===== config.mk =====
export PLATFORM = ihp-sg13g2
export DESIGN_NAME = scan_io_driver
export DESIGN_NICKNAME = d
export VERILOG_FILES = /design/src/rtl/scan_io_driver.sv
export SDC_FILE = /design/constraint.sdc
export NUM_CORES = 1
export LEC_CHECK = 0
export CAP_MARGIN = 30
export CORE_MARGIN = 20
export CORE_UTILIZATION = 61
export CTS_CLUSTER_DIAMETER = 30
export DETAILED_ROUTE_END_ITERATION = 10
export DONT_BUFFER_PORTS = 1
export HOLD_SLACK_MARGIN = 0.15
export PLACE_DENSITY_LB_ADDON = 0.3
export SLEW_MARGIN = 20
export SYNTH_ARGS = -nofsm -noshare
export SYNTH_HDL_FRONTEND = slang
export SYNTH_SLANG_ARGS = --single-unit

===== constraint.sdc =====
create_clock -name clk -period 1.5 [get_ports clk]
set_clock_uncertainty 0.15 [all_clocks]
set_input_delay 0.15 -clock clk [delete_from_list [all_inputs] [get_ports clk]]
set_output_delay 0.15 -clock clk [all_outputs]
set_load 0.005 [all_outputs]

===== src/rtl/scan_io_driver.sv =====
// scan_io_driver
//   Upstream feeder for one 8-bit user design slot. A stimulus word is taken
//   over a valid/ready handshake and shifted MSB-first through an 8-stage scan
//   register, which models chain timing. The word is then latched onto the
//   design inputs. After a settle window the design outputs are captured and
//   returned over a second valid/ready handshake. module_in changes only on
//   the latch edge, so the design never sees a partially shifted word.
//
//   Optional macro SCAN_IO_AUTO_CLK_EN: when it is defined, CLKHI and CLKLO
//   states are inserted after LATCH. Together they put one pulse on
//   module_in[0], which acts as the design clock.
//
// Ports
//   clk, rst_n             system clock (rising edge), async active-low reset
//   in_data/in_valid/in_ready       stimulus handshake
//   resp_data/resp_valid/resp_ready response handshake
//   module_in  / module_out  user design io_in / io_out
//   busy       high in any state other than IDLE
//   txn_count  completed transactions, wraps 255 -> 0
module scan_io_driver #(
  parameter int SETTLE_CYCLES = 2,   // 1..255
  parameter int WIDTH         = 8
) (
  input  logic             clk,
  input  logic             rst_n,
  input  logic [WIDTH-1:0] in_data,
  input  logic             in_valid,
  output logic             in_ready,
  output logic [WIDTH-1:0] resp_data,
  output logic             resp_valid,
  input  logic             resp_ready,
  output logic [WIDTH-1:0] module_in,
  input  logic [WIDTH-1:0] module_out,
  output logic             busy,
  output logic [7:0]       txn_count
);

  typedef enum logic [2:0] {
    IDLE,
    SHIFT,
    LATCH,
`ifdef SCAN_IO_AUTO_CLK_EN
    CLKHI,
    CLKLO,
`endif
    SETTLE,
    CAPTURE,
    RESP
  } state_t;

  localparam logic [7:0] SETTLE_LAST = 8'(SETTLE_CYCLES - 1);

  state_t           state, state_nxt;
  logic [WIDTH-1:0] word;
  logic [WIDTH-1:0] shreg;
  logic [2:0]       cnt;
  logic [7:0]       scnt;

  always_ff @(posedge clk or negedge rst_n) begin
    if (!rst_n) state <= IDLE;
    else        state <= state_nxt;
  end

  always_comb begin
    state_nxt = state;
    case (state)
      IDLE:    if (in_valid)   state_nxt = SHIFT;
      SHIFT:   if (cnt == 3'd7) state_nxt = LATCH;
`ifdef SCAN_IO_AUTO_CLK_EN
      LATCH:   state_nxt = CLKHI;
      CLKHI:   state_nxt = CLKLO;
      CLKLO:   state_nxt = SETTLE;
`else
      LATCH:   state_nxt = SETTLE;
`endif
      SETTLE:  if (scnt == SETTLE_LAST) state_nxt = CAPTURE;
      CAPTURE: state_nxt = RESP;
      RESP:    if (resp_ready) state_nxt = IDLE;
      default: state_nxt = IDLE;
    endcase
  end

  assign in_ready = (state == IDLE);
  assign busy     = (state != IDLE);

  always_ff @(posedge clk or negedge rst_n) begin
    if (!rst_n) begin
      word       <= '0;
      shreg      <= '0;
      cnt        <= '0;
      scnt       <= '0;
      module_in  <= '0;
      resp_data  <= '0;
      resp_valid <= 1'b0;
      txn_count  <= '0;
    end else begin
      case (state)
        IDLE: if (in_valid) begin
          // The word is held internally, so later changes on in_data are ignored.
          word <= in_data;
          cnt  <= '0;
        end
        SHIFT: begin
          shreg <= {shreg[WIDTH-2:0], word[3'd7 - cnt]};
          cnt   <= cnt + 3'd1;
        end
        LATCH: begin
          module_in <= shreg;
          scnt      <= '0;
        end
`ifdef SCAN_IO_AUTO_CLK_EN
        CLKHI: module_in[0] <= 1'b1;
        CLKLO: module_in[0] <= 1'b0;
`endif
        SETTLE: scnt <= scnt + 8'd1;
        CAPTURE: begin
          resp_data  <= module_out;
          resp_valid <= 1'b1;
        end
        RESP: if (resp_ready) begin
          resp_valid <= 1'b0;
          txn_count  <= txn_count + 8'd1;
        end
        default: ;
      endcase
    end
  end

endmodule


Word level (Yosys, flattened, before mapping). Index checks and enable logic that the tools add are counted.

Output and inout port bits: 27. Input bits: 20. Word-level logic and storage cells: 47. Register bits after elaboration: 55.

Multiplexer cells: 12. Equality and inequality tests: 11. Add/sub/neg operators: 4. Reductions and logical operators: 10. Magnitude comparators: 1.

Operators by type and width (count): $pmux 3 s6 (1); $add 8x1->8 const B (2); $pmux 8 s2 (1); $mux 3 (5); $eq 3x3->1 const B (3); $eq 8x1->1 const B (1); $ne 2x2->1 const B (4); $reduce_and 2->1 (4); $eq 3x2->1 const B (2); $pmux 3 s2 (1); $reduce_bool 2->1 (3); $lt 3x4->1 const B (1); $reduce_and 4->1 (1); $add 3x1->3 const B (1); $bmux 1 s3 (1); $eq 3x1->1 const B (1); $logic_not 3->1 (1); $reduce_bool 3->1 (1); $sub 3x3->3 const A (1); $mux 1 (2); $pmux 1 s2 (1).

Depth between registers and ports, before layout. Gate-level depths: netlist of run 1.

Word-level depth: 3. Depth in mapped cells: 5. Mapped depth without buffers: 4.

Worst setup path after synthesis of run 1. OpenSTA, ideal clock, no wires.

Path type: reg-to-reg. From: register state[2]. To: register scnt[7]. Cell stages (with the launch flop): 6. Path buffers: 1. Slack: 0.452 ns. Data arrival time: 0.776 ns. Clock period less this slack: 1.048 ns. Cell sequence: dfrbpq_1 > buf_16 > nand3b_1 > nor4_1 > xnor2_1 > nor2_1.

Cells in the longest elaborated chain, start to end: 2. Elaborated cells on any way between the ends: 4. Classes of those cells: eq/ne (2); mux (1); reduce/logical (1).

RTL lines: start: declaration (line 53) `state_t state, state_nxt;`; start signal: assignment (line 61) `else state <= state_nxt;`; $eq 3x2->1 (line 97) `case (state)`; $pmux 8 s2 / $reduce_bool 2->1 (equally long branches); end signal: assignment (line 115) `SETTLE: scnt <= scnt + 8'd1;`; end: declaration (line 57) `logic [7:0] scnt;`.

Several ways; a longest one is shown, not always the timed one. A chain may end at the register's enable or synchronous reset.

Worst setup path in the final report of run 1.
From: register state[2]. To: register state[0].

Cells in the longest elaborated chain, start to end: 3. Elaborated cells on any way between the ends: 12. Classes of those cells: eq/ne (9); mux (1); reduce/logical (2).

RTL lines: $eq 3x2->1, or another cell as far along (line 66) `case (state)`; $ne 2x2->1 (no source line); $reduce_and 4->1 (no source line).

Several ways; a longest one is shown, not always the timed one.

==> results of run 1 <==
[cell families (layout without fill, tap and decap cells)]
kind of cell,after synthesis,count (layout),synth area share
AND/OR/NAND/NOR,58,58,0.125
flip-flops,55,55,0.608
multiplexers,33,33,0.140
AO/OA/AOI/OAI,24,24,0.0536
buffers and inverters,15,45,0.0344
XOR/XNOR,12,12,0.0393
[sequential cells by signal (all words and copies together) (netlist names)]
name	flops
shreg	8
module_in	8
word	8
txn_count	8
cnt	3
scnt	8
resp_valid	1
state	3
resp_data	8
[metal layers]
layer   share of wire  routed length (um)
Metal5              0                   0
Metal3           0.43                2880
Metal2           0.56                3790
Metal4         0.0080                  54
[synth_stat cells]
cell       n
dfrbpq_1  55
mux2_1    32
nand2_1   13
o21ai_1   12
xnor2_1   10
inv_1      9
nand2b_1   9
nor2_1     7
a22oi_1    5
nor3_1     5
a21oi_1    4
nand3_1    4
a21o_1     3
buf_2      3
nand4_1    3
nor2b_1    3
nor3_2     3
nand3b_1   2
nor4_1     2
or4_1      2
xor2_1     2
and2_1     1
buf_1      1
buf_16     1
buf_8      1
mux4_1     1
nand2_2    1
nand2b_2   1
nor2_2     1
or3_1      1
[report_power, final]
| part | internal [mW] | switching [mW] |
|---|---|---|
| Clock | 0.223 | 0.289 |
| Sequential | 2.80 | 0.336 |
| Combinational | 0.563 | 0.394 |
[through the flow]
| step | area (sq um) | std cells | hold WS (ns) |
|---|---|---|---|
| 6_report | 4860 | 227 | 0.150 |
| 5_1_grt | 4860 | 227 | 0.173 |
| 4_1_cts | 4800 | 225 | -0.128 |
| 3_5_place_dp | 4370 | 197 | 0.124 |
| 3_3_place_gp | 4370 | 197 | 0.118 |
| 2_1_floorplan | 4430 | 197 | 0.0970 |
[area by class of cell]
cell class	instances	area, sq um
sequential	55	2690
fill	261	1880
multi-input combinational	127	1580
timing repair buffer	26	399
clock buffer	9	131
inverter	9	49.0
clock inverter	1	5.44
[worst max path at each step]
stage	cells past startpoint	to	slack, ns
2_1_floorplan	5	scnt[7]	0.45
3_3_place_gp	5	state[0]	0.28
3_5_place_dp	5	state[0]	0.26
4_1_cts	5	state[0]	0.24
5_1_grt	5	state[0]	0.14
6_report	5	state[0]	0.22
[repair_timing]
action / CTS / global route
hold endpoints to repair: 85 / 55
endpoints found under the setup margin: 0 / 0
setup buffers: 0 / 0
hold buffers: 18 / 2
[worst max-delay path: stages (launching register included)]
cell,delay [ns]
dfrbpq_1,0.23
buf_1,0.15
nor2_1,0.15
and2_1,0.26
a21oi_1,0.13
a22oi_1,0.09
==> flow_metrics.env, run 1 <==
export IMPL_layout_common_cells="55 x dfrbpq_1, 32 x mux2_1, 19 x dlygate4sd3_1"
export IMPL_synth_top_area_cell="dfrbpq_1"
export IMPL_wl_per_cell_um=29.6
export IMPL_worstHoldEndpoint="txn_count[7]"
export IMPL_synth_cell_types=30
export IMPL_drv_fanout=1
export IMPL_clock_latency_ns=0.23
export IMPL_crit_type="reg -> reg"
export IMPL_period_needed_ns=1.28
export IMPL_grt_total_usage=0.0607
export IMPL_grt_busiest_layer="Metal2"
export IMPL_drive_above_1_share=0.0705
export IMPL_min_path_type="reg -> reg"
export IMPL_start_kind="register"
export IMPL_finalWorstSetupSlack_ns=0.217
export IMPL_p_leak_nw=156
export IMPL_dr_pass1_iters=4
export IMPL_grt_max_degree=56
export IMPL_hold_start="txn_count[7]"
export IMPL_grt_util_metal4=0
export IMPL_tap_cells=0
export IMPL_setup_worst_path_end_class="register"
export IMPL_coreArea_sq_um=6740
export IMPL_relSlewSlack=0.906
export IMPL_utilization=0.721
export IMPL_pre_cts_ws_ns=0.259
export IMPL_grt_overflow=0
export IMPL_fin_setup_tns_ns=0
export IMPL_clock_path_buffers=2
export IMPL_rsz0062_at_grt="false"
export IMPL_p_per_area_nw_per_um2=947
export IMPL_rrSetupSlack_ns=0.22
export IMPL_finalSetupViolCount=0
export IMPL_cp_max_fo=7
export IMPL_fp_row_count=21
export IMPL_dpl_hpwl_um=4850
export IMPL_syn_area_per_cell_sq_um=22.5
export IMPL_ios=47
export IMPL_use_metal3=0.0887
export IMPL_max_vdd_ir_drop_mv=6.57
export IMPL_drcViolationCount=0
export IMPL_cp_arrival_ns=1.24
export IMPL_antenna_left=0
export IMPL_layout_commonest_cell="dfrbpq_1"
export IMPL_reg2regPathDepth=5
export IMPL_fmax_mhz=779
export IMPL_syn_inst=197
export IMPL_hold_violations=0
export IMPL_die_h_um=125
export IMPL_timing_rr_start="state[2]"
export IMPL_nets=248
export IMPL_worstPathRequired_ns=1.45
export IMPL_synth_area_leaders="dfrbpq_1 61%, mux2_1 13%, xnor2_1 3.3%"
export IMPL_cts_resized=0
export IMPL_r2r_end="state[0]"
export IMPL_routed_wl_um=6720
export IMPL_die_area_sq_um=15700
export IMPL_start_util=0.657
export IMPL_cts_htree_levels=3
export IMPL_root_buffer="buf_4"
export IMPL_use_metal2=0.164
export IMPL_status="complete, but fails checks"
export IMPL_cp_startpoint="state[2]"
export IMPL_syn_area_sq_um=4430
export IMPL_vias=1502
export IMPL_diodes=0
export IMPL_slew_viol_final=0
export IMPL_ys_warn_count=1
export IMPL_grt_pass1_vias=1575
export IMPL_portBuffers=0
export IMPL_clock_sinks=55
export IMPL_path_clk_slew_ns=0.05
export IMPL_fin_total_pwr_mw=4.60
export IMPL_numCtsBuffers=9
export IMPL_syn_nets=217
export IMPL_violations="max-fanout violations"
export IMPL_drt_iter0_markers=40
export IMPL_min_path_cells=1
export IMPL_ys_seq_area_frac=0.608
export IMPL_antenna_found_initial=0
export IMPL_die_w_um=125
export IMPL_synthToLayoutAreaGrowth_pct=9.75
export IMPL_tightest_slew_ns=0.236
export IMPL_cts_tree="built"
export IMPL_ys_ff_latch=55
export IMPL_gp_congestion=0.545
export IMPL_vias_per_cell=6.62
export IMPL_synth_top_area_frac=0.608
export IMPL_cap_violations=0
export IMPL_min_period_over_period=0.855
export IMPL_grt_pass1_wl_um=10500
No activity file was read; power rests on OpenSTA's default activity.
==> run 2, diff against run 1 <==
Settings changed: CORE_MARGIN 20 to 25.
==> run 2 against run 1 <==
The flow still finishes with violations (max-fanout violations). Fmax fell by 1.8%. Register-to-register slack better by 0.05 ns. Combinational power is 1% higher. Sequential power barely moved. Cell area increased by 0.19%. Worst setup slack got worse by 0.023 ns. Clock power down 0.8%. Utilization is 2.8 points lower. Critical endpoint is now busy. Largest power group unchanged.
==> flow_metrics.env, run 2 (synthesis gave the netlist of run 1 again) <==
export IMPL_status="complete, but fails checks"
export IMPL_violations="max-fanout violations"
export IMPL_portBuffers=0
export IMPL_drcViolationCount=0
export IMPL_coreArea_sq_um=7030
export IMPL_fin_total_pwr_mw=4.61
export IMPL_min_path_type="reg -> reg"
export IMPL_drv_fanout=1
export IMPL_worstPathRequired_ns=1.20
export IMPL_drt_iter0_markers=107
export IMPL_synthToLayoutAreaGrowth_pct=9.95
export IMPL_route_metal4_wl_um=111
export IMPL_antenna_found_initial=0
export IMPL_setup_worst_path_end_class="primary output"
export IMPL_cp_arrival_ns=1.01
export IMPL_p_per_area_nw_per_um2=947
export IMPL_rrSetupSlack_ns=0.27
export IMPL_routed_wl_um=6960
export IMPL_grt_overflow=0
export IMPL_grt_max_degree=56
export IMPL_reg2regPathDepth=4
export IMPL_dr_pass1_iters=4
export IMPL_r2r_end="resp_data[4]"
export IMPL_clock_path_buffers=2
export IMPL_fin_setup_tns_ns=0
export IMPL_vias_per_cell=6.64
export IMPL_nets=249
export IMPL_grt_pass1_vias=1522
export IMPL_antenna_left=0
export IMPL_clock_latency_ns=0.23
export IMPL_cp_startpoint="state[0]"
export IMPL_slew_viol_final=0
export IMPL_cp_max_fo=8
export IMPL_clock_sinks=55
export IMPL_die_w_um=135
export IMPL_cp_endpoint="busy"
export IMPL_cts_tree="built"
export IMPL_gp_congestion=0.536
export IMPL_crit_type="reg -> out"
export IMPL_ios=47
export IMPL_start_kind="register"
export IMPL_cts_htree_levels=3
export IMPL_tap_cells=0
export IMPL_timing_rr_start="state[2]"
export IMPL_fmax_mhz=766
export IMPL_wl_per_cell_um=30.5
export IMPL_cap_violations=0
export IMPL_tightest_slew_ns=0.233
export IMPL_die_h_um=135
export IMPL_min_period_over_period=0.871
export IMPL_vias=1515
export IMPL_fp_row_count=22
export IMPL_rsz0062_at_grt="false"
export IMPL_grt_total_usage=0.0524
export IMPL_wl_metal3_um=3110
export IMPL_relSlewSlack=0.907
export IMPL_drive_above_1_share=0.0746
export IMPL_max_vdd_ir_drop_mv=9.90
export IMPL_dpl_hpwl_um=5020
export IMPL_diodes=0
export IMPL_root_buffer="buf_4"
export IMPL_finalSetupViolCount=0
export IMPL_fillers=286
export IMPL_period_needed_ns=1.31
export IMPL_start_util=0.630
export IMPL_path_clk_slew_ns=0.05
export IMPL_p_leak_nw=173
export IMPL_numCtsBuffers=9
export IMPL_die_area_sq_um=18300
export IMPL_hold_violations=0
export IMPL_placed_cell_area_sq_um=4380
export IMPL_hold_slack_ns=0.150
export IMPL_cts_resized=0
export IMPL_wl_metal2_um=3730
export IMPL_layout_commonest_cell="dfrbpq_1"
export IMPL_layout_common_cells="55 x dfrbpq_1, 32 x mux2_1, 19 x dlygate4sd3_1"
export IMPL_final_area_sq_um=4870
export IMPL_grt_pass1_wl_um=10400
-- run 2: cell types whose count changed in the layout (fill, tap and decap cells not counted) --
| cell | before | now |
|---|---|---|
| buf_2 | 0 | 1 |
-- run 2: metrics by stage --
stage | worst slack, ns | instances | util
finish | 0.194 | 228 | 0.693
global route | 0.101 | 228 | 0.693
CTS | 0.182 | 226 | 0.684
detailed placement | 0.294 | 198 | 0.623
global placement | 0.352 | 198 | 0.623
floorplan | 0.452 | 197 | -
-- run 2: area by class of cell --
type / instances / area (sq um) / share of cell area
multi-input combinational: 127 / 1580 / 0.325
timing repair buffer: 27 / 408 / 0.0838
clock inverter: 1 / 5.44 / 0.00112
sequential: 55 / 2690 / 0.553
inverter: 9 / 49.0 / 0.0101
clock buffer: 9 / 131 / 0.0268
-- run 2: what timing repair did --
action	in CTS	in global routing
hold buffers	18	2
hold endpoints to repair	85	55
setup buffers	0	0
-- run 2: per-layer routing --
layer / track usage / vias to the layer above / share of wire
Metal3: 0.0804 / 32 / 0.45
Metal2: 0.135 / 690 / 0.54
Metal1: - / 793 / -
Metal4: 0 / 0 / 0.016
Metal5: 0 / - / 0
-- run 2: worst min-delay path by stage --
stage	start	depth (start not counted)	to
2_1_floorplan	rst_n	0	cnt[0]
3_3_place_gp	in_valid	2	state[0]
3_5_place_dp	in_valid	2	state[0]
4_1_cts	rst_n	0	resp_data[2]
5_1_grt	word[3]	1	word[3]
6_report	txn_count[7]	1	txn_count[7]
-- run 2: power by group --
part	switching, mW	internal, mW	total [mW]
logic	0.402	0.568	0.971
registers	0.332	2.80	3.13
clock network	0.286	0.223	0.509
total	1.02	3.59	4.61
-- run 2: worst max-delay path: stages, from the launching register on --
cell and delay, ns:
dfrbpq_1 0.23, buf_1 0.18, nor3_2 0.15, buf_1 0.14
inv_1 0.07
